This run uses the IHP SG13G2 PDK with a modified .lib file. The gates' delay, capacitance and power values were changed, so the results differ from those of the original IHP SG13G2. The other PDK files (.lef, .gds, wire RC) are unchanged.

File: src/rtl/uart16550_axil_rxctl.sv
// ---------------------------------------------------------------------------
// uart16550_axil_rxctl
//
// Receive-path controller for the 16-entry UART FIFO. It decodes FCR writes
// (FIFO enable, RX/TX reset, trigger level) and owns the FIFO write/read/
// regmode/clear_flag controls. It arbitrates FIFO reads between the host RBR
// path and a drain sequencer that empties the RX FIFO on reset requests. It
// also produces the RX-data-available and character-timeout interrupt
// sources.
//
// Optional feature macro: UART16550_RX_TIMEOUT_EN
//   defined   : character-timeout counter and rx_timeout are built.
//   undefined : no counter, rx_timeout tied 0, char_tick unused.
//
// Strobe semantics: every input strobe (fcr_we, host_rd, lsr_rd, rx_push,
// char_tick) is a single-cycle pulse sampled at the rising edge of clk. There
// is no back-pressure. fifo_read/fifo_write/fifo_clear_flag are combinational
// single-cycle commands that the FIFO acts on at the same edge. fifo_read is
// only ever issued when the FIFO reports non-empty.
//
// Ports:
//   clk, reset_n      clock, synchronous active-low reset
//   fcr_wdata/fcr_we  FCR write: [0] FIFO en, [1] RX rst, [2] TX rst, [7:6] trig
//   host_rd           host RBR read strobe
//   lsr_rd            host LSR read strobe (forwarded as overrun clear)
//   rx_push           receiver character-valid strobe
//   char_tick         one pulse per character time
//   fifo_elems        FIFO occupancy 0..16
//   fifo_empty        FIFO empty flag
//   fifo_write        FIFO write command
//   fifo_read         FIFO read command
//   fifo_regmode      1 = 16450 single-register mode
//   fifo_clear_flag   FIFO overrun clear
//   fifo_en           current FCR[0]
//   tx_flush          one-cycle TX FIFO reset request
//   rx_busy           drain in progress (also exposes the FSM state)
//   rx_trig           RX-data-available interrupt source
//   rx_timeout        character-timeout interrupt source
// ---------------------------------------------------------------------------
module uart16550_axil_rxctl #(
    parameter int TIMEOUT_CHARS = 4,
    parameter int TCNT_W        = 3
) (
    input  logic       clk,
    input  logic       reset_n,
    input  logic [7:0] fcr_wdata,
    input  logic       fcr_we,
    input  logic       host_rd,
    input  logic       lsr_rd,
    input  logic       rx_push,
    input  logic       char_tick,
    input  logic [4:0] fifo_elems,
    input  logic       fifo_empty,
    output logic       fifo_write,
    output logic       fifo_read,
    output logic       fifo_regmode,
    output logic       fifo_clear_flag,
    output logic       fifo_en,
    output logic       tx_flush,
    output logic       rx_busy,
    output logic       rx_trig,
    output logic       rx_timeout
);

    typedef enum logic {
        ST_IDLE  = 1'b0,
        ST_DRAIN = 1'b1
    } state_t;

    state_t     state;
    state_t     state_nxt;
    logic [1:0] trig_sel;
    logic [4:0] trig_level;
    logic       en_toggle;
    logic       drain_req;

    // Changing the FIFO enable always flushes the RX FIFO, as does RX reset.
    assign en_toggle = fcr_we & (fcr_wdata[0] != fifo_en);
    assign drain_req = (fcr_we & fcr_wdata[1]) | en_toggle;

    assign fifo_regmode    = ~fifo_en;
    assign fifo_clear_flag = reset_n & lsr_rd;

    // -----------------------------------------------------------------------
    // FSM: state register
    // -----------------------------------------------------------------------
    always_ff @(posedge clk) begin
        if (!reset_n) begin
            state <= ST_IDLE;
        end else begin
            state <= state_nxt;
        end
    end

    // -----------------------------------------------------------------------
    // FSM: next state. Further drain requests while draining are absorbed.
    // -----------------------------------------------------------------------
    always_comb begin
        state_nxt = state;
        case (state)
            ST_IDLE:  if (drain_req)  state_nxt = ST_DRAIN;
            ST_DRAIN: if (fifo_empty) state_nxt = ST_IDLE;
            default:  state_nxt = ST_IDLE;
        endcase
    end

    // -----------------------------------------------------------------------
    // FSM: outputs. FIFO commands are held off while reset is asserted.
    // -----------------------------------------------------------------------
    always_comb begin
        fifo_read  = 1'b0;
        fifo_write = 1'b0;
        rx_busy    = (state == ST_DRAIN);
        if (reset_n) begin
            case (state)
                ST_IDLE: begin
                    fifo_read  = host_rd & ~fifo_empty;
                    fifo_write = rx_push;
                end
                ST_DRAIN: begin
                    // Host reads ignored, received characters discarded.
                    fifo_read  = ~fifo_empty;
                end
                default: begin
                    fifo_read  = 1'b0;
                    fifo_write = 1'b0;
                end
            endcase
        end
    end

    // -----------------------------------------------------------------------
    // FCR fields and TX flush pulse
    // -----------------------------------------------------------------------
    always_ff @(posedge clk) begin
        if (!reset_n) begin
            fifo_en  <= 1'b0;
            trig_sel <= 2'b00;
            tx_flush <= 1'b0;
        end else begin
            tx_flush <= fcr_we & (fcr_wdata[2] | (fcr_wdata[0] != fifo_en));
            if (fcr_we) begin
                fifo_en  <= fcr_wdata[0];
                trig_sel <= fcr_wdata[7:6];
            end
        end
    end

    always_comb begin
        trig_level = 5'd1;
        case (trig_sel)
            2'b00: trig_level = 5'd1;
            2'b01: trig_level = 5'd4;
            2'b10: trig_level = 5'd8;
            2'b11: trig_level = 5'd14;
            default: trig_level = 5'd1;
        endcase
    end

    // -----------------------------------------------------------------------
    // RX-data-available source. Suppressed while the FIFO is being drained.
    // -----------------------------------------------------------------------
    always_ff @(posedge clk) begin
        if (!reset_n) begin
            rx_trig <= 1'b0;
        end else if (state == ST_DRAIN) begin
            rx_trig <= 1'b0;
        end else if (fifo_en) begin
            rx_trig <= (fifo_elems >= trig_level);
        end else begin
            rx_trig <= ~fifo_empty;
        end
    end

    // -----------------------------------------------------------------------
    // Character timeout
    // -----------------------------------------------------------------------
`ifdef UART16550_RX_TIMEOUT_EN
    localparam logic [TCNT_W-1:0] TCNT_MAX = TCNT_W'(TIMEOUT_CHARS);

    logic [TCNT_W-1:0] tcnt;
    logic              tcnt_clr;

    // Any FIFO activity or an empty FIFO restarts the idle-time measurement.
    assign tcnt_clr = rx_push | fifo_read | (state == ST_DRAIN) | fifo_empty;

    always_ff @(posedge clk) begin
        if (!reset_n) begin
            tcnt       <= '0;
            rx_timeout <= 1'b0;
        end else begin
            if (tcnt_clr) begin
                tcnt <= '0;
            end else if (char_tick && (tcnt != TCNT_MAX)) begin
                tcnt <= tcnt + TCNT_W'(1);
            end
            rx_timeout <= fifo_en & ~fifo_empty & (tcnt == TCNT_MAX);
        end
    end

    logic unused_sig;
    assign unused_sig = &{1'b0, fcr_wdata[5:3]};
`else
    localparam int unused_timeout_chars = TIMEOUT_CHARS;
    localparam int unused_tcnt_w        = TCNT_W;

    assign rx_timeout = 1'b0;

    logic unused_sig;
    assign unused_sig = &{1'b0, char_tick, fcr_wdata[5:3]};
`endif

endmodule

File: config.mk
export PLATFORM = ihp-sg13g2
export DESIGN_NAME = uart16550_axil_rxctl
export DESIGN_NICKNAME = d
export VERILOG_FILES = /design/src/rtl/uart16550_axil_rxctl.sv
export SDC_FILE = /design/constraint.sdc
export NUM_CORES = 1
export LEC_CHECK = 0
export ABC_AREA = 1
export ABC_CLOCK_PERIOD_IN_PS = 1100
export BUFFER_PORTS_ARGS = -buffer_cell sg13g2_buf_4
export CORE_AREA = 18 18 81 84
export CTS_BUF_LIST = sg13g2_buf_8
export DETAILED_ROUTE_END_ITERATION = 6
export DIE_AREA = 0 0 99 102
export HOLD_SLACK_MARGIN = 0.08
export LIB_FILES = /design/modified/sg13g2_stdcell_typ_1p20V_25C.lib
export PLACE_DENSITY_LB_ADDON = 0.12
export SLEW_MARGIN = 20
export SYNTH_ARGS = -nofsm -noshare
export SYNTH_HDL_FRONTEND = slang
export SYNTH_SLANG_ARGS = --single-unit
File: constraint.sdc
create_clock -name clk -period 1.1 [get_ports clk]
set_input_delay 0.055 -clock clk [delete_from_list [all_inputs] [get_ports clk]]
set_output_delay 0.055 -clock clk [all_outputs]
set_load 0.02 [all_outputs]
File: ihp-sg13g2_excerpts/config.mk
# From ihp-sg13g2/config.mk (excerpt)
# The design's config.mk overrides what is set with ?=.
export DONT_USE_CELLS += \
sg13g2_lgcp_1 \
sg13g2_sighold \
sg13g2_slgcp_1 \
sg13g2_dfrbp_2
export IO_PLACER_V ?= Metal2
export IO_PLACER_H ?= Metal3
export CORE_MARGIN ?= 17.5
export PLACE_DENSITY ?= 0.65
export MIN_ROUTING_LAYER    ?= Metal2
export MAX_ROUTING_LAYER    ?= Metal5
File: ihp-sg13g2_excerpts/tech.lef
# From ihp-sg13g2/lef/sg13g2_tech.lef (excerpt)
LAYER Metal2
  TYPE ROUTING ;
  DIRECTION VERTICAL ;
  PITCH 0.48 ;
  WIDTH 0.20 ;
END Metal2
LAYER Metal3
  TYPE ROUTING ;
  DIRECTION HORIZONTAL ;
  PITCH 0.42 ;
  WIDTH 0.20 ;
END Metal3
LAYER Metal4
  TYPE ROUTING ;
  DIRECTION VERTICAL ;
  PITCH 0.48 ;
  WIDTH 0.20 ;
END Metal4
LAYER Metal5
  TYPE ROUTING ;
  DIRECTION HORIZONTAL ;
  PITCH 0.42 ;
  WIDTH 0.20 ;
END Metal5
# From ihp-sg13g2/lef/sg13g2_stdcell.lef (excerpt)
SITE CoreSite
  CLASS CORE ;
  SIZE 0.48 BY 3.78 ;
END CoreSite
File: ihp-sg13g2_excerpts/setRC.tcl
# From ihp-sg13g2/setRC.tcl (excerpt)
# Resistance in kohm and capacitance in pF, per um of wire. Final timing uses extracted values instead.
set_layer_rc -layer Metal2 -resistance 2.53519E-03 -capacitance 1.69121E-04
set_layer_rc -layer Metal3 -resistance 1.54329E-03 -capacitance 1.82832E-04
set_layer_rc -layer Metal4 -resistance 6.31424E-04 -capacitance 1.66454E-04
set_layer_rc -layer Metal5 -resistance 6.84051E-04 -capacitance 8.57431E-05
set_wire_rc -signal -resistance 2.07259E-03 -capacitance 1.73072E-04
set_wire_rc -clock -resistance 2.48603E-03 -capacitance 1.44812E-04
File: ihp-sg13g2_excerpts/modified/cells.lib
/* modified .lib: these are not the original PDK's values */
/* Excerpt of the modified library that the flow read. It holds, for a selection of cell families,
   the type with the most total area after synthesis of the first run. Some cells of the worst setup
   path after synthesis of the first run are included. Delay tables are given for some arcs of that
   path, cut to the rows and columns near its slews and loads. Of an arc's conditions, only those
   that set its delay on the path are kept. Further tables are examples, with their first few index
   points only. Other cells, attributes and tables are omitted. */
/* /design/modified/sg13g2_stdcell_typ_1p20V_25C.lib (modified) */
library (sg13g2_stdcell_typ_1p20V_25C) {
  delay_model : table_lookup;
  capacitive_load_unit (1,pf);
  leakage_power_unit : "1pW";
  time_unit : "1ns";
  voltage_unit : "1V";
  nom_voltage : 1.2;
  power_lut_template (POWER_7x7ds1) {
    variable_1 : input_transition_time;
    variable_2 : total_output_net_capacitance;
  }
  lu_table_template (TIMING_DELAY_7x7ds1) {
    variable_1 : input_net_transition;
    variable_2 : total_output_net_capacitance;
  }
  power_lut_template (passive_POWER_7x1ds1) {
    variable_1 : input_transition_time;
  }
  cell (sg13g2_a21oi_1) {
    area : 9.072;
    cell_leakage_power : 163.702;
    pin (Y) {
      direction : "output";
      function : "!((A1*A2)+B1)";
      timing () {
        related_pin : "A1";
        timing_sense : negative_unate;
        timing_type : combinational;
        cell_rise (TIMING_DELAY_7x7ds1) {
          index_1 ("0.0186, 0.0966, 0.174");
          index_2 ("0.001, 0.0234, 0.039");
          values ( \
            "0.0609833, 0.232314, 0.349357", \
            "0.0944421, 0.274511, 0.392105", \
            "0.112758, 0.309988, 0.429078" \
          );
        }
      }
      internal_power () {
        related_pin : "B1";
        rise_power (POWER_7x7ds1) {
          index_1 ("0.0186, 0.0966");
          index_2 ("0.001, 0.0234, 0.039");
          values ( \
            "0.00119058, 0.00142813, 0.00140621", \
            "0.00115902, 0.00129601, 0.0013215" \
          );
        }
      }
    }
    pin (A1) {
      direction : "input";
      capacitance : 0.00286322;
    }
    pin (A2) {
      direction : "input";
      capacitance : 0.00289702;
    }
    pin (B1) {
      direction : "input";
      capacitance : 0.00273438;
    }
  }
  cell (sg13g2_and2_1) {
    area : 9.072;
    cell_leakage_power : 177.517;
    pin (X) {
      direction : "output";
      function : "(A*B)";
      timing () {
        related_pin : "A";
        timing_sense : positive_unate;
        timing_type : combinational;
        cell_rise (TIMING_DELAY_7x7ds1) {
          index_1 ("0.0186, 0.0966");
          index_2 ("0.001, 0.0234");
          values ( \
            "0.0676235, 0.137784", \
            "0.100457, 0.17161" \
          );
        }
      }
    }
    pin (A) {
      direction : "input";
      capacitance : 0.00170352;
    }
    pin (B) {
      direction : "input";
      capacitance : 0.0016992;
    }
  }
  cell (sg13g2_buf_1) {
    area : 7.2576;
    cell_leakage_power : 176.507;
    pin (X) {
      direction : "output";
      function : "A";
      timing () {
        related_pin : "A";
        timing_sense : positive_unate;
        timing_type : combinational;
        cell_rise (TIMING_DELAY_7x7ds1) {
          index_1 ("0.0186, 0.0966, 0.174");
          index_2 ("0.001, 0.0234, 0.039");
          values ( \
            "0.0665992, 0.154522, 0.212914", \
            "0.111186, 0.199966, 0.258453", \
            "0.139076, 0.228844, 0.28722" \
          );
        }
      }
    }
    pin (A) {
      direction : "input";
      capacitance : 0.00185598;
    }
  }
  cell (sg13g2_dfrbpq_1) {
    area : 48.9888;
    cell_leakage_power : 479.885;
    pin (Q) {
      direction : "output";
      function : "IQ";
      timing () {
        related_pin : "CLK";
        timing_sense : non_unate;
        timing_type : rising_edge;
        cell_rise (TIMING_DELAY_7x7ds1) {
          index_1 ("0.0186, 0.0966, 0.174");
          index_2 ("0.0234, 0.039, 0.0648");
          values ( \
            "0.31461, 0.376118, 0.478174", \
            "0.368777, 0.43045, 0.531997", \
            "0.405055, 0.466713, 0.568244" \
          );
        }
      }
    }
    pin (CLK) {
      direction : "input";
      capacitance : 0.00235423;
      internal_power () {
        rise_power (passive_POWER_7x1ds1) {
          index_1 ("0.0186, 0.0966, 0.174");
          values ( \
            "0.00894791, 0.00863501, 0.00865639" \
          );
        }
      }
    }
    pin (D) {
      direction : "input";
      capacitance : 0.00120668;
    }
    pin (RESET_B) {
      direction : "input";
      capacitance : 0.00432366;
    }
    ff (IQ,IQN) {
      clear : "RESET_B'";
      clocked_on : "CLK";
      next_state : "D";
    }
  }
  cell (sg13g2_inv_4) {
    area : 10.8864;
    cell_leakage_power : 460.959;
    pin (Y) {
      direction : "output";
      function : "!(A)";
      timing () {
        related_pin : "A";
        timing_sense : negative_unate;
        timing_type : combinational;
        cell_fall (TIMING_DELAY_7x7ds1) {
          index_1 ("0.174, 0.3294");
          index_2 ("0.001, 0.0936");
          values ( \
            "0.0463233, 0.175887", \
            "0.0578316, 0.234848" \
          );
        }
      }
    }
    pin (A) {
      direction : "input";
      capacitance : 0.00987457;
    }
  }
  cell (sg13g2_nor2_1) {
    area : 7.2576;
    cell_leakage_power : 98.679;
    pin (Y) {
      direction : "output";
      function : "!(A+B)";
      timing () {
        related_pin : "B";
        timing_sense : negative_unate;
        timing_type : combinational;
        cell_rise (TIMING_DELAY_7x7ds1) {
          index_1 ("0.0186, 0.0966");
          index_2 ("0.001, 0.0234, 0.039");
          values ( \
            "0.0404058, 0.191388, 0.294094", \
            "0.0664829, 0.231634, 0.334454" \
          );
        }
      }
      internal_power () {
        related_pin : "B";
        rise_power (POWER_7x7ds1) {
          index_1 ("0.0186, 0.0966");
          index_2 ("0.001, 0.0234");
          values ( \
            "0.00156733, 0.00186049", \
            "0.0015088, 0.00168276" \
          );
        }
      }
    }
    pin (A) {
      direction : "input";
      capacitance : 0.00246295;
    }
    pin (B) {
      direction : "input";
      capacitance : 0.00236444;
    }
  }
  cell (sg13g2_nor2b_2) {
    area : 12.7008;
    pin (Y) {
      direction : "output";
      function : "!(A+!B_N)";
      timing () {
        related_pin : "A";
        timing_sense : negative_unate;
        timing_type : combinational;
        cell_fall (TIMING_DELAY_7x7ds1) {
          index_1 ("0.0186, 0.0966, 0.174");
          index_2 ("0.001, 0.0468");
          values ( \
            "0.0228595, 0.0868816", \
            "0.0447969, 0.13955", \
            "0.0563403, 0.179157" \
          );
        }
      }
    }
    pin (A) {
      direction : "input";
      capacitance : 0.00459404;
    }
    pin (B_N) {
      direction : "input";
      capacitance : 0.00217118;
    }
  }
  cell (sg13g2_nor3_2) {
    area : 16.3296;
    pin (Y) {
      direction : "output";
      function : "!(A+B+C)";
      timing () {
        related_pin : "B";
        timing_sense : negative_unate;
        timing_type : combinational;
        cell_rise (TIMING_DELAY_7x7ds1) {
          index_1 ("0.0186, 0.0966");
          index_2 ("0.001, 0.0468");
          values ( \
            "0.0737552, 0.30711", \
            "0.101738, 0.340276" \
          );
        }
      }
    }
    pin (A) {
      direction : "input";
      capacitance : 0.00466535;
    }
    pin (B) {
      direction : "input";
      capacitance : 0.00465896;
    }
    pin (C) {
      direction : "input";
      capacitance : 0.0045132;
    }
  }
  cell (sg13g2_o21ai_1) {
    area : 9.072;
    cell_leakage_power : 192.493;
    pin (Y) {
      direction : "output";
      function : "!((A1+A2)*B1)";
      timing () {
        related_pin : "B1";
        timing_sense : negative_unate;
        timing_type : combinational;
        when : "(!A1 * A2)";
        cell_fall (TIMING_DELAY_7x7ds1) {
          index_1 ("0.0186, 0.0966");
          index_2 ("0.001, 0.0234");
          values ( \
            "0.0290059, 0.11915", \
            "0.0487528, 0.15666" \
          );
        }
      }
    }
    pin (A1) {
      direction : "input";
      capacitance : 0.00313554;
    }
    pin (A2) {
      direction : "input";
      capacitance : 0.00310676;
    }
    pin (B1) {
      direction : "input";
      capacitance : 0.00298496;
    }
  }
  cell (sg13g2_or2_1) {
    area : 9.072;
    cell_leakage_power : 148.215;
    pin (X) {
      direction : "output";
      function : "(A+B)";
      timing () {
        related_pin : "A";
        timing_sense : positive_unate;
        timing_type : combinational;
        cell_rise (TIMING_DELAY_7x7ds1) {
          index_1 ("0.0186, 0.0966");
          index_2 ("0.001, 0.0234, 0.039");
          values ( \
            "0.0529847, 0.115001, 0.155828", \
            "0.0879186, 0.150426, 0.191303" \
          );
        }
      }
    }
    pin (A) {
      direction : "input";
      capacitance : 0.00190094;
    }
    pin (B) {
      direction : "input";
      capacitance : 0.00176878;
    }
  }
  cell (sg13g2_tiehi) {
    area : 7.2576;
    cell_leakage_power : 63.292;
    pin (L_HI) {
      direction : "output";
      function : "1";
    }
  }
}
# results with the modified .lib
=== Word level (Yosys, flattened, before mapping) ===
Index checks and enable logic that the tools add are counted.

* Input port bits: 21
* Word-level logic and storage cells: 32
* Flip-flop bits (word level): 6

* Reductions and logical operators: 2
* Muxes and demuxes: 9
* Eq/ne operators: 4
* Bitwise operators: 11
* Magnitude comparators: 1

{| class="wikitable"
|+ Operator list
! operator !! count
|-
| $pmux 5 s4 || 1
|-
| $mux 1 || 6
|-
| $and 1x1->1 || 5
|-
| $ge 5x5->1 || 1
|-
| $eq 2x2->1 const B || 2
|-
| $not 1->1 || 4
|-
| $pmux 1 s2 || 2
|-
| $eq 2x1->1 const B || 1
|-
| $logic_not 2->1 || 1
|-
| $or 1x1->1 || 2
|-
| $reduce_or 2->1 || 1
|-
| $ne 1x1->1 || 1
|}

=== Depth between registers and ports, before layout ===
Gate-level depths: netlist of the first run.

* Depth in word-level cells: 5
* Gate-level depth with buffers: 6
* Mapped depth without buffers: 6

=== Worst setup path before layout of the first run ===
OpenSTA, ideal clock, no wires.

* Kind: flip-flop to flip-flop
* Start point: register fifo_en
* End point: register rx_trig
* Clock period less this slack: 0.902 ns
* Slack: 0.198 ns
* Stages on the path, launching flop included: 6
* Required time: 0.931 ns
* Arrival time: 0.733 ns
* Path through: dfrbpq_1 inv_4 nor2_1 o21ai_1 nor3_2 nor2b_2

* Cells in the longest elaborated chain, start to end: 1

{| class="wikitable"
|+ RTL lines
! what !! RTL line !! RTL
|-
| start, declared || 58 || <nowiki>output logic fifo_en,</nowiki>
|-
| start signal, assigned || 143 || <nowiki>fifo_en <= fcr_wdata[0];</nowiki>
|-
| $mux 1 || 168 || <nowiki>end else if (fifo_en) begin</nowiki>
|-
| end signal, assigned || 169 || <nowiki>rx_trig <= (fifo_elems >= trig_level);</nowiki>
|-
| end signal, assigned || 171 || <nowiki>rx_trig <= ~fifo_empty;</nowiki>
|-
| end, declared || 61 || <nowiki>output logic rx_trig,</nowiki>
|}

Every way passes these cells.
A chain may end at the register's enable or synchronous reset.

=== Final worst setup path of the first run ===
* Start point: register state (netlist: rx_busy)
* End point: output fifo_read

* Cells in the longest elaborated chain, start to end: 3

{| class="wikitable"
|+ RTL lines
! what !! RTL line !! RTL
|-
| start, declared || 70 || <nowiki>state_t state;</nowiki>
|-
| start signal, assigned || 91 || <nowiki>state <= state_nxt;</nowiki>
|-
| $not 1->1 || 115 || <nowiki>case (state)</nowiki>
|-
| $pmux 1 s2 (*) || 115 ||
|-
| $mux 1 (*) || 114 || <nowiki>if (reset_n) begin</nowiki>
|-
| end, declared || 55 || <nowiki>output logic fifo_read,</nowiki>
|}

Mark *: on every way between the ends. The rest lies on a longest branch, timed or not.

=== The excerpt's cells in the synthesized netlist of the first run ===
{| class="wikitable"
|+ Instances and area
! cell type !! count !! area of all instances (µm²)
|-
| dfrbpq_1 || 6 || 293.9
|-
| a21oi_1 || 6 || 54.4
|-
| nor2_1 || 5 || 36.3
|-
| o21ai_1 || 4 || 36.3
|-
| inv_4 || 3 || 32.7
|-
| nor3_2 || 2 || 32.7
|-
| nor2b_2 || 2 || 25.4
|-
| and2_1 || 1 || 9.1
|-
| or2_1 || 1 || 9.1
|-
| buf_1 || 1 || 7.3
|-
| tiehi || 1 || 7.3
|-
| types not in the excerpt (7) || 15 || 128.8
|-
| all cells || 47 || 673.1
|}

=== Slew, load and delay along the worst setup path after synthesis of the first run ===
OpenSTA, ideal clock, no wires.

* Kind: flip-flop to flip-flop
* Launch clock arrival: 0.0000 ns

{| class="wikitable"
|+ Arc by arc
! cell type !! pins !! edge in and out !! input slew (ns) !! output load (pF) !! cell delay (ns)
|-
| dfrbpq_1 || CLK->Q || rise->rise || 0.0000 || 0.0379 || 0.3590
|-
| inv_4 || A->Y || rise->fall || 0.2291 || 0.0323 || 0.0999
|-
| nor2_1 || B->Y || fall->rise || 0.0742 || 0.0031 || 0.0739
|-
| o21ai_1 || B1->Y || rise->fall || 0.0626 || 0.0047 || 0.0565
|-
| nor3_2 || B->Y || fall->rise || 0.0477 || 0.0047 || 0.1033
|-
| nor2b_2 || A->Y || rise->fall || 0.0785 || 0.0012 || 0.0401
|}

* Arrival time: 0.7326 ns
* Required time: 0.9307 ns
* Slack: 0.1981 ns

# results with the modified .lib
==> impl_metrics.env, run 1 <==
export IMPL_status="completed"
export IMPL_routed_wl_um=1596
export IMPL_syn_avg_cell_area_sq_um=14.32
export IMPL_drv_fanout=0
export IMPL_crit_family="flip-flops"
export IMPL_insertedDiodeCount=0
export IMPL_hpwl_um=1425
export IMPL_syn_cell_area_sq_um=673.1
export IMPL_synth_yosys_seq_area_share=0.4367
export IMPL_cts_setup_buffers=0
export IMPL_p_leak_nw=210.5
export IMPL_ys_seq_elements=6
export IMPL_num_io_pins=30
export IMPL_numClockSinks=6
export IMPL_dr_pass1_iters=2
export IMPL_critical_path_class="reg2out"
export IMPL_syn_inst=47
export IMPL_wl_metal3_um=794
export IMPL_setup_viol=0
export IMPL_num_rows=17
export IMPL_max_stage_delay_ns=0.31
export IMPL_fp_dieArea_sq_um=10100
export IMPL_grt_use_total=0.02524
export IMPL_relSlewSlack=0.9387
export IMPL_path_cells="nor2_1 > nor3_1 > buf_4"
export IMPL_path_max_fanout=5
export IMPL_drv_cap=0
export IMPL_grt_max_degree=6
export IMPL_startpoint="rx_busy"
export IMPL_area_growth_pct=66.58
export IMPL_timing_rr_start="fifo_en"
export IMPL_critPathLaunchType="flop"
export IMPL_ant_nets=0
export IMPL_drc=0
export IMPL_die_h_um=102
export IMPL_maxSlewViolCount=0
export IMPL_cts_tree="built"
export IMPL_arrival_ns=0.84
export IMPL_min_path_type="in2reg"
export IMPL_tightest_slew_ns=0.1537
export IMPL_layout_common_cells="buf_4, a21oi_1, dfrbpq_1, tiehi, nor2_1"
export IMPL_drive_gt1_frac=0.5000
export IMPL_clockBufferDepth=2
export IMPL_grt_setup_unrepaired="false"
export IMPL_synth_distinct_cells=18
export IMPL_fp_dieW_um=99
export IMPL_clock_skew_ns=0.0004883
export IMPL_portBuffers=24
export IMPL_setup_tns_ns=0
export IMPL_metal4_length_um=5
export IMPL_cts_hold_buffers=0
export IMPL_nNetsFinal=101
export IMPL_wire_per_inst_um=20.46
export IMPL_cts_resized=0
export IMPL_crit_required_ns=1.04
export IMPL_clk_latency_ns=0.16
export IMPL_min_from="reset_n"
export IMPL_final_min_clock_period_ns=0.8925
export IMPL_vdd_ir_drop_worst_uv=2355
export IMPL_wirelength_metal2_um=795
export IMPL_place_gp_congestion=0.4905
export IMPL_antenna_found_initial=0
export IMPL_crit_buf_inv=1
export IMPL_cts_made_buffers=3
export IMPL_endpoint_kind="output pin"
export IMPL_hold_viol_final=0
export IMPL_power_density_nw_per_um2=463.7
export IMPL_grt_pass1_vias=378
export IMPL_drt_iter0_markers=10
export IMPL_core_sq_um=4010
export IMPL_hold_slack_ns=0.1143
export IMPL_clock_root_buffer="buf_8"
export IMPL_period_share=0.8114
export IMPL_yosys_warnings=1
export IMPL_num_vias=348
export IMPL_cp_slowest_cell="dfrbpq_1"
export IMPL_grt_pass1_wl_um=2512
export IMPL_avgViaCountPerCell=4.462
export IMPL_fmaxAchievable_mhz=1120
export IMPL_h_tree_depth=1
export IMPL_final_common_cell="buf_4"
export IMPL_start_util=0.1679
export IMPL_clk_pin_slew_worst_paths_ns=0.03
export IMPL_well_tap_count=0
export IMPL_fin_util=0.2796
export IMPL_globalRouteOverflowTotal=0
## flip-flops by register name, summed over array words and instances (netlist names)
name and cells:
fifo_en 1, tx_flush 1, rx_busy 1, rx_trig 1
trig_sel 2
## worst paths after layout
path                 endpoint  slack [ns]  cells after the start
setup reg to reg      rx_trig        0.25                      5
setup / recovery    fifo_read        0.21                      3
hold reg to reg   trig_sel[1]        0.44                      2
hold / removal        fifo_en        0.11                      3
## tightest hold or removal path, cell delays in order
cell     delay [ns]
buf_4          0.10
o21ai_1        0.04
a21oi_1        0.04
## through the flow
step | power [mW] | instance area, sq um | setup slack, ns | cells
2_1_floorplan | 0.3008 | 709.4 | 0.1981 | 52
3_3_place_gp | 0.3469 | 1051 | 0.2300 | 75
3_5_place_dp | 0.3468 | 1051 | 0.2361 | 75
4_1_cts | 0.5289 | 1121 | 0.1852 | 78
5_1_grt | 0.5523 | 1121 | 0.1517 | 78
6_report | 0.5200 | 1121 | 0.2075 | 78
## final cells by class
type	count	area (sq um)
Fill cell	285	2889
Tie cell	7	50.80
Timing Repair Buffer	24	348.4
Clock buffer	3	70.76
Sequential cell	6	293.9
Multi-Input combinational cell	30	295.7
Inverter	8	61.69
## cell families after synthesis
group,count (synthesis),synth area share
other,2,0.02156
buffers and inverters,9,0.1024
flip-flops,6,0.4367
AND/OR/NAND/NOR,19,0.2830
AO/OA/AOI/OAI,11,0.1563
## layer usage
layer	share of wire	GRT usage
Metal5	0	0
Metal4	0.0031	0
Metal3	0.50	0.04534
Metal2	0.50	0.05642
## cell usage after synthesis (all sizes together)
| library cell | count | area [sq um] |
|---|---|---|
| a21oi | 7 | 68.95 |
| and2 | 1 | 9.072 |
| buf | 1 | 7.258 |
| dfrbpq | 6 | 293.9 |
| inv | 8 | 61.69 |
| nor2 | 8 | 68.95 |
| nor2b | 4 | 43.55 |
| nor3 | 5 | 59.88 |
| o21ai | 4 | 36.29 |
| or2 | 1 | 9.072 |
| tiehi | 1 | 7.258 |
| tielo | 1 | 7.258 |
## report_power, final
group | internal (mW) | switching (mW) | total [mW]
Clock | 0.120 | 0.0575 | 0.177
Combinational | 0.0386 | 0.0443 | 0.0830
Sequential | 0.253 | 0.00678 | 0.260
Total | 0.411 | 0.109 | 0.520
(Power assumes the default switching activity.)
==> run 2, diff against run 1 <==
ABC_CLOCK_PERIOD_IN_PS = 900   (was 1100)
clock period = 0.9 ns   (was 1.1 ns; I/O delays follow)
# results with the modified .lib
==> impl_metrics.env, run 2 (same netlist as run 1, synthesis figures left out) <==
export IMPL_portBuffers=24
export IMPL_combPwrFrac=0.162
export IMPL_grt_pass1_wl_um=2613
export IMPL_crit_required_ns=0.90
export IMPL_avgViaCountPerCell=4.266
export IMPL_grt_setup_unrepaired="false"
export IMPL_dr_pass1_iters=2
export IMPL_fmaxAchievable_mhz=1238
export IMPL_core_sq_um=4010
export IMPL_setup_tns_ns=0
export IMPL_largest_reg_flops=2
export IMPL_status="completed"
export IMPL_clock_skew_ns=0.002404
export IMPL_insertedDiodeCount=0
export IMPL_routed_wl_um=1578
export IMPL_place_gp_congestion=0.5020
export IMPL_setup_viol=0
export IMPL_maxSlewViolCount=0
export IMPL_layout_common_cells="buf_4, a21oi_1, tiehi, inv_1, nor2_1"
export IMPL_area_growth_pct=70.89
export IMPL_cts_resized=0
export IMPL_cts_made_buffers=3
export IMPL_arrival_ns=0.81
export IMPL_min_path_type="in2reg"
export IMPL_antenna_found_initial=0
export IMPL_intPower_mw=0.5086
export IMPL_fillers=292
export IMPL_critical_path_class="reg2reg"
export IMPL_drc=0
export IMPL_endpoint_kind="flop"
export IMPL_die_h_um=102
export IMPL_start_util=0.1679
export IMPL_power_density_nw_per_um2=561.4
export IMPL_clockBufferDepth=2
export IMPL_period_share=0.8978
export IMPL_fp_dieArea_sq_um=10100
export IMPL_vdd_ir_drop_worst_uv=4608
export IMPL_cts_tree="built"
export IMPL_p_leak_nw=209.4
export IMPL_num_io_pins=30
export IMPL_clk_latency_ns=0.16
export IMPL_tightest_slew_ns=0.09526
export IMPL_relSlewSlack=0.9620
export IMPL_hold_slack_ns=0.1051
export IMPL_hold_viol_final=0
export IMPL_well_tap_count=0
export IMPL_clock_root_buffer="buf_8"
export IMPL_numClockSinks=6
export IMPL_ant_nets=0
export IMPL_h_tree_depth=1
export IMPL_hpwl_um=1423
export IMPL_p_sw_mw=0.1371
export IMPL_grt_max_degree=6
export IMPL_drv_fanout=0
export IMPL_switching_share=0.2122
export IMPL_critPathLaunchType="flop"
export IMPL_final_min_clock_period_ns=0.8080
export IMPL_drv_cap=0
export IMPL_final_common_cell="buf_4"
export IMPL_min_path_cells=2
export IMPL_drt_iter0_markers=17
export IMPL_globalRouteOverflowTotal=0
export IMPL_largest_register="trig_sel"
export IMPL_grt_pass1_vias=406
export IMPL_clk_pin_slew_worst_paths_ns=0.03
export IMPL_drive_gt1_frac=0.5443
export IMPL_wire_per_inst_um=19.97
export IMPL_cts_setup_buffers=0
export IMPL_grt_use_total=0.02555
export IMPL_path_max_fanout=4
export IMPL_p_clk_frac=0.343
export IMPL_num_vias=337
export IMPL_fp_dieW_um=99
export IMPL_cts_hold_buffers=0
export IMPL_seq_power_share=0.494
export IMPL_nNetsFinal=101
export IMPL_ff2ff_path_depth=5
export IMPL_num_rows=17
## run 2: cell count changes in the layout (fill, tap and decap cells not counted), sizes merged
| cell | previous run | this run |
|---|---|---|
| inv | 8 | 9 |
## run 2: routing by layer
layer	up-vias	global-route usage	routed length, um
Metal1	211	-	-
Metal2	126	0.05689	792
Metal3	0	0.04608	785
Metal4	0	0	0
Metal5	-	0	0
## run 2: worst max-delay path, stage by stage, from the launching register on
cell      delay [ns]
dfrbpq_2        0.30
inv_4           0.06
nor2_1          0.08
o21ai_1         0.06
nor3_2          0.11
nor2b_2         0.04
## run 2: worst paths after layout
kind,start,end,slack (ns)
worst max-delay path,fifo_en,rx_trig,0.09
worst min-delay path,fcr_we,trig_sel[0],0.11
worst max register to register,fifo_en,rx_trig,0.09
worst min register to register,trig_sel[0],trig_sel[0],0.43
## run 2: metrics by stage
stage | cell area (sq um) | cells | total power [mW] | worst slack [ns] | utilization
after floorplan | 711.2 | 52 | 0.3685 | 0.07950 | -
after global placement | 1052 | 75 | 0.4245 | 0.08512 | 0.2624
after detailed placement | 1052 | 75 | 0.4249 | 0.07325 | 0.2624
after CTS | 1129 | 79 | 0.6533 | 0.008279 | 0.2814
after global routing | 1150 | 79 | 0.6886 | 0.009754 | 0.2869
final | 1150 | 79 | 0.6458 | 0.09198 | 0.2869
## run 2: layout make-up
| cell class | instances | area, sq um | share of cell area |
|---|---|---|---|
| Tie cell | 7 | 50.80 | 0.04416 |
| Clock inverter | 1 | 5.443 | 0.004732 |
| Sequential cell | 6 | 297.6 | 0.2587 |
| Timing Repair Buffer | 24 | 357.4 | 0.3107 |
| Inverter | 8 | 61.69 | 0.05363 |
| Clock buffer | 3 | 70.76 | 0.06151 |
| Multi-Input combinational cell | 30 | 306.6 | 0.2666 |
## run 2: power groups by stage
stage / combinational, mW / sequential (mW) / clock (mW)
detailed placement: 0.104 / 0.321 / 0
CTS: 0.104 / 0.319 / 0.230
finish: 0.105 / 0.319 / 0.222
global route: 0.120 / 0.321 / 0.248
global placement: 0.103 / 0.321 / 0
floorplan: 0.0417 / 0.327 / 0
==> run 3, diff against run 2 <==
--- a/config.mk
+++ b/config.mk
@@ -11,4 +11,5 @@
 export CORE_AREA = 18 18 81 84
 export CTS_BUF_LIST = sg13g2_buf_8
+export CTS_CLUSTER_DIAMETER = 80
 export DETAILED_ROUTE_END_ITERATION = 6
 export DIE_AREA = 0 0 99 102
==> constraint.sdc (replaced) <==
create_clock -name clk -period 0.9 [get_ports clk]
set_input_delay 0.18 -clock clk [delete_from_list [all_inputs] [get_ports clk]]
set_output_delay 0.18 -clock clk [all_outputs]
set_load 0.02 [all_outputs]
# results with the modified .lib
==> impl_metrics.env, run 3 (same netlist as run 1, synthesis figures left out) <==
export IMPL_core_sq_um=4010
export IMPL_cts_tree="built"
export IMPL_grtUsagemetal2=0.06065
export IMPL_fp_dieArea_sq_um=10100
export IMPL_hpwl_um=1409
export IMPL_start_util=0.1679
export IMPL_critPathLaunchType="flop"
export IMPL_hold_path_end="trig_sel[1]"
export IMPL_setup_tns_ns=0
export IMPL_globalRouteOverflowTotal=0
export IMPL_h_tree_depth=1
export IMPL_path_max_fanout=3
export IMPL_drv_fanout=0
export IMPL_cts_made_buffers=3
export IMPL_fin_util=0.2928
export IMPL_dpl_cell_area_sq_um=1060
export IMPL_final_common_cell="buf_4"
export IMPL_hold_viol_final=0
export IMPL_fmaxAchievable_mhz=1115
export IMPL_setup_viol=0
export IMPL_period_share=0.9968
export IMPL_relSlewSlack=0.9615
export IMPL_design_area_sq_um=1174
export IMPL_rrSetupSlack_ns=0.09
export IMPL_area_growth_pct=74.39
export IMPL_use_metal3=0.04422
export IMPL_fp_dieW_um=99
export IMPL_crit_required_ns=0.72
export IMPL_dp_slack_ns=0.06111
export IMPL_die_h_um=102
export IMPL_wire_per_inst_um=19.65
export IMPL_layout_common_cells="buf_4, a21oi_1, tiehi"
export IMPL_instances_no_fill=81
export IMPL_num_io_pins=30
export IMPL_num_vias=346
export IMPL_clockBufferDepth=2
export IMPL_cts_hold_buffers=0
export IMPL_fin_ws_ns=0.002847
export IMPL_max_stage_delay_ns=0.27
export IMPL_clk_latency_ns=0.16
export IMPL_startpoint="rx_busy"
export IMPL_dr_pass1_iters=2
export IMPL_numClockSinks=6
export IMPL_largest_reg_flops=2
export IMPL_grt_pass1_wl_um=2563
export IMPL_drc=0
export IMPL_regArea_sq_um=297.6
export IMPL_grt_use_total=0.02587
export IMPL_crit_family="flip-flops"
export IMPL_arrival_ns=0.72
export IMPL_min_path_cells=3
export IMPL_insertedDiodeCount=0
export IMPL_avgViaCountPerCell=4.272
export IMPL_vdd_ir_drop_worst_uv=2472
export IMPL_power_density_nw_per_um2=556.3
export IMPL_ff2ff_path_depth=5
export IMPL_clk_pin_slew_worst_paths_ns=0.03
export IMPL_multi_input_area_sq_um=306.6
export IMPL_seq_power_share=0.487
export IMPL_crit_buf_inv=1
export IMPL_clock_root_buffer="buf_8"
export IMPL_p_leak_nw=206.0
export IMPL_grt_max_degree=6
export IMPL_endpoint_kind="output pin"
export IMPL_path_cells="nor2_1 > nor3_2 > buf_4"
export IMPL_nNetsFinal=103
export IMPL_hold_slack_ns=0.2361
export IMPL_tightest_slew_ns=0.09664
export IMPL_drt_iter0_markers=13
export IMPL_p_clk_frac=0.344
export IMPL_maxSlewViolCount=0
export IMPL_drv_cap=0
export IMPL_p_sw_mw=0.1411
export IMPL_reg2reg_to="rx_trig"
export IMPL_top_usage_layer="Metal2"
export IMPL_grt_pass1_vias=403
export IMPL_intPower_mw=0.5118
export IMPL_min_from="reset_n"
export IMPL_switching_share=0.2160
export IMPL_well_tap_count=0
export IMPL_dp_cells=76
export IMPL_ant_nets=0
export IMPL_drive_gt1_frac=0.5309
export IMPL_final_min_clock_period_ns=0.8972
export IMPL_portBuffers=24
export IMPL_grt_setup_unrepaired="true"
export IMPL_routed_wl_um=1592
export IMPL_power_total_mw=0.6531
export IMPL_use_metal4=0
export IMPL_clock_skew_ns=0.002263
export IMPL_fillers=294
export IMPL_largest_register="trig_sel"
export IMPL_cp_slowest_cell="dfrbpq_2"
export IMPL_combPwrFrac=0.169
export IMPL_min_path_type="in2reg"
export IMPL_status="completed"
export IMPL_timing_rr_start="rx_busy"
export IMPL_antenna_found_initial=0
export IMPL_place_gp_congestion=0.5021
export IMPL_critical_path_class="reg2out"
export IMPL_num_rows=17
-- run 3: cell types whose count changed in the layout (fill, tap and decap cells not counted) --
cell and delta:
buf_4 -1, buf_8 +1, buf_1 +2
-- run 3: worst max-delay path by stage --
stage | endpoint | depth (start not counted)
2_1_floorplan | fifo_read | 2
3_3_place_gp | fifo_write | 6
3_5_place_dp | fifo_write | 6
4_1_cts | fifo_write | 4
5_1_grt | fifo_read | 3
6_report | fifo_read | 3
-- run 3: cell type report --
cell class / instances / share of cell area
tie: 7 / 0.04328
timing repair buffer: 26 / 0.3246
sequential: 6 / 0.2535
multi-input combinational: 30 / 0.2612
inverter: 8 / 0.05255
clock buffer: 3 / 0.06028
clock inverter: 1 / 0.004637
-- run 3: timing repair --
| item | in CTS | in global routing |
|---|---|---|
| pin swaps | 1 | 0 |
| resized for setup | 5 | 0 |
| cloned | 0 | 0 |
| setup buffers | 0 | 1 |
| endpoints found under the setup margin | 3 | 3 |
-- run 3: per-layer routing --
| metal | vias to the layer above | routed length [um] |
|---|---|---|
| Metal5 | - | 0 |
| Metal2 | 131 | 813 |
| Metal3 | 0 | 779 |
| Metal1 | 215 | - |
| Metal4 | 0 | 0 |
-- run 3: power groups by stage --
stage	combinational, mW	sequential [mW]	clock [mW]
floorplan	0.0417	0.327	0
global placement	0.106	0.320	0
detailed placement	0.106	0.320	0
CTS	0.113	0.318	0.235
global route	0.126	0.319	0.252
finish	0.111	0.318	0.224
-- run 3: worst min-delay path, cell delays in order --
cell	delay, ns
buf_4	0.10
o21ai_1	0.04
a21oi_1	0.03
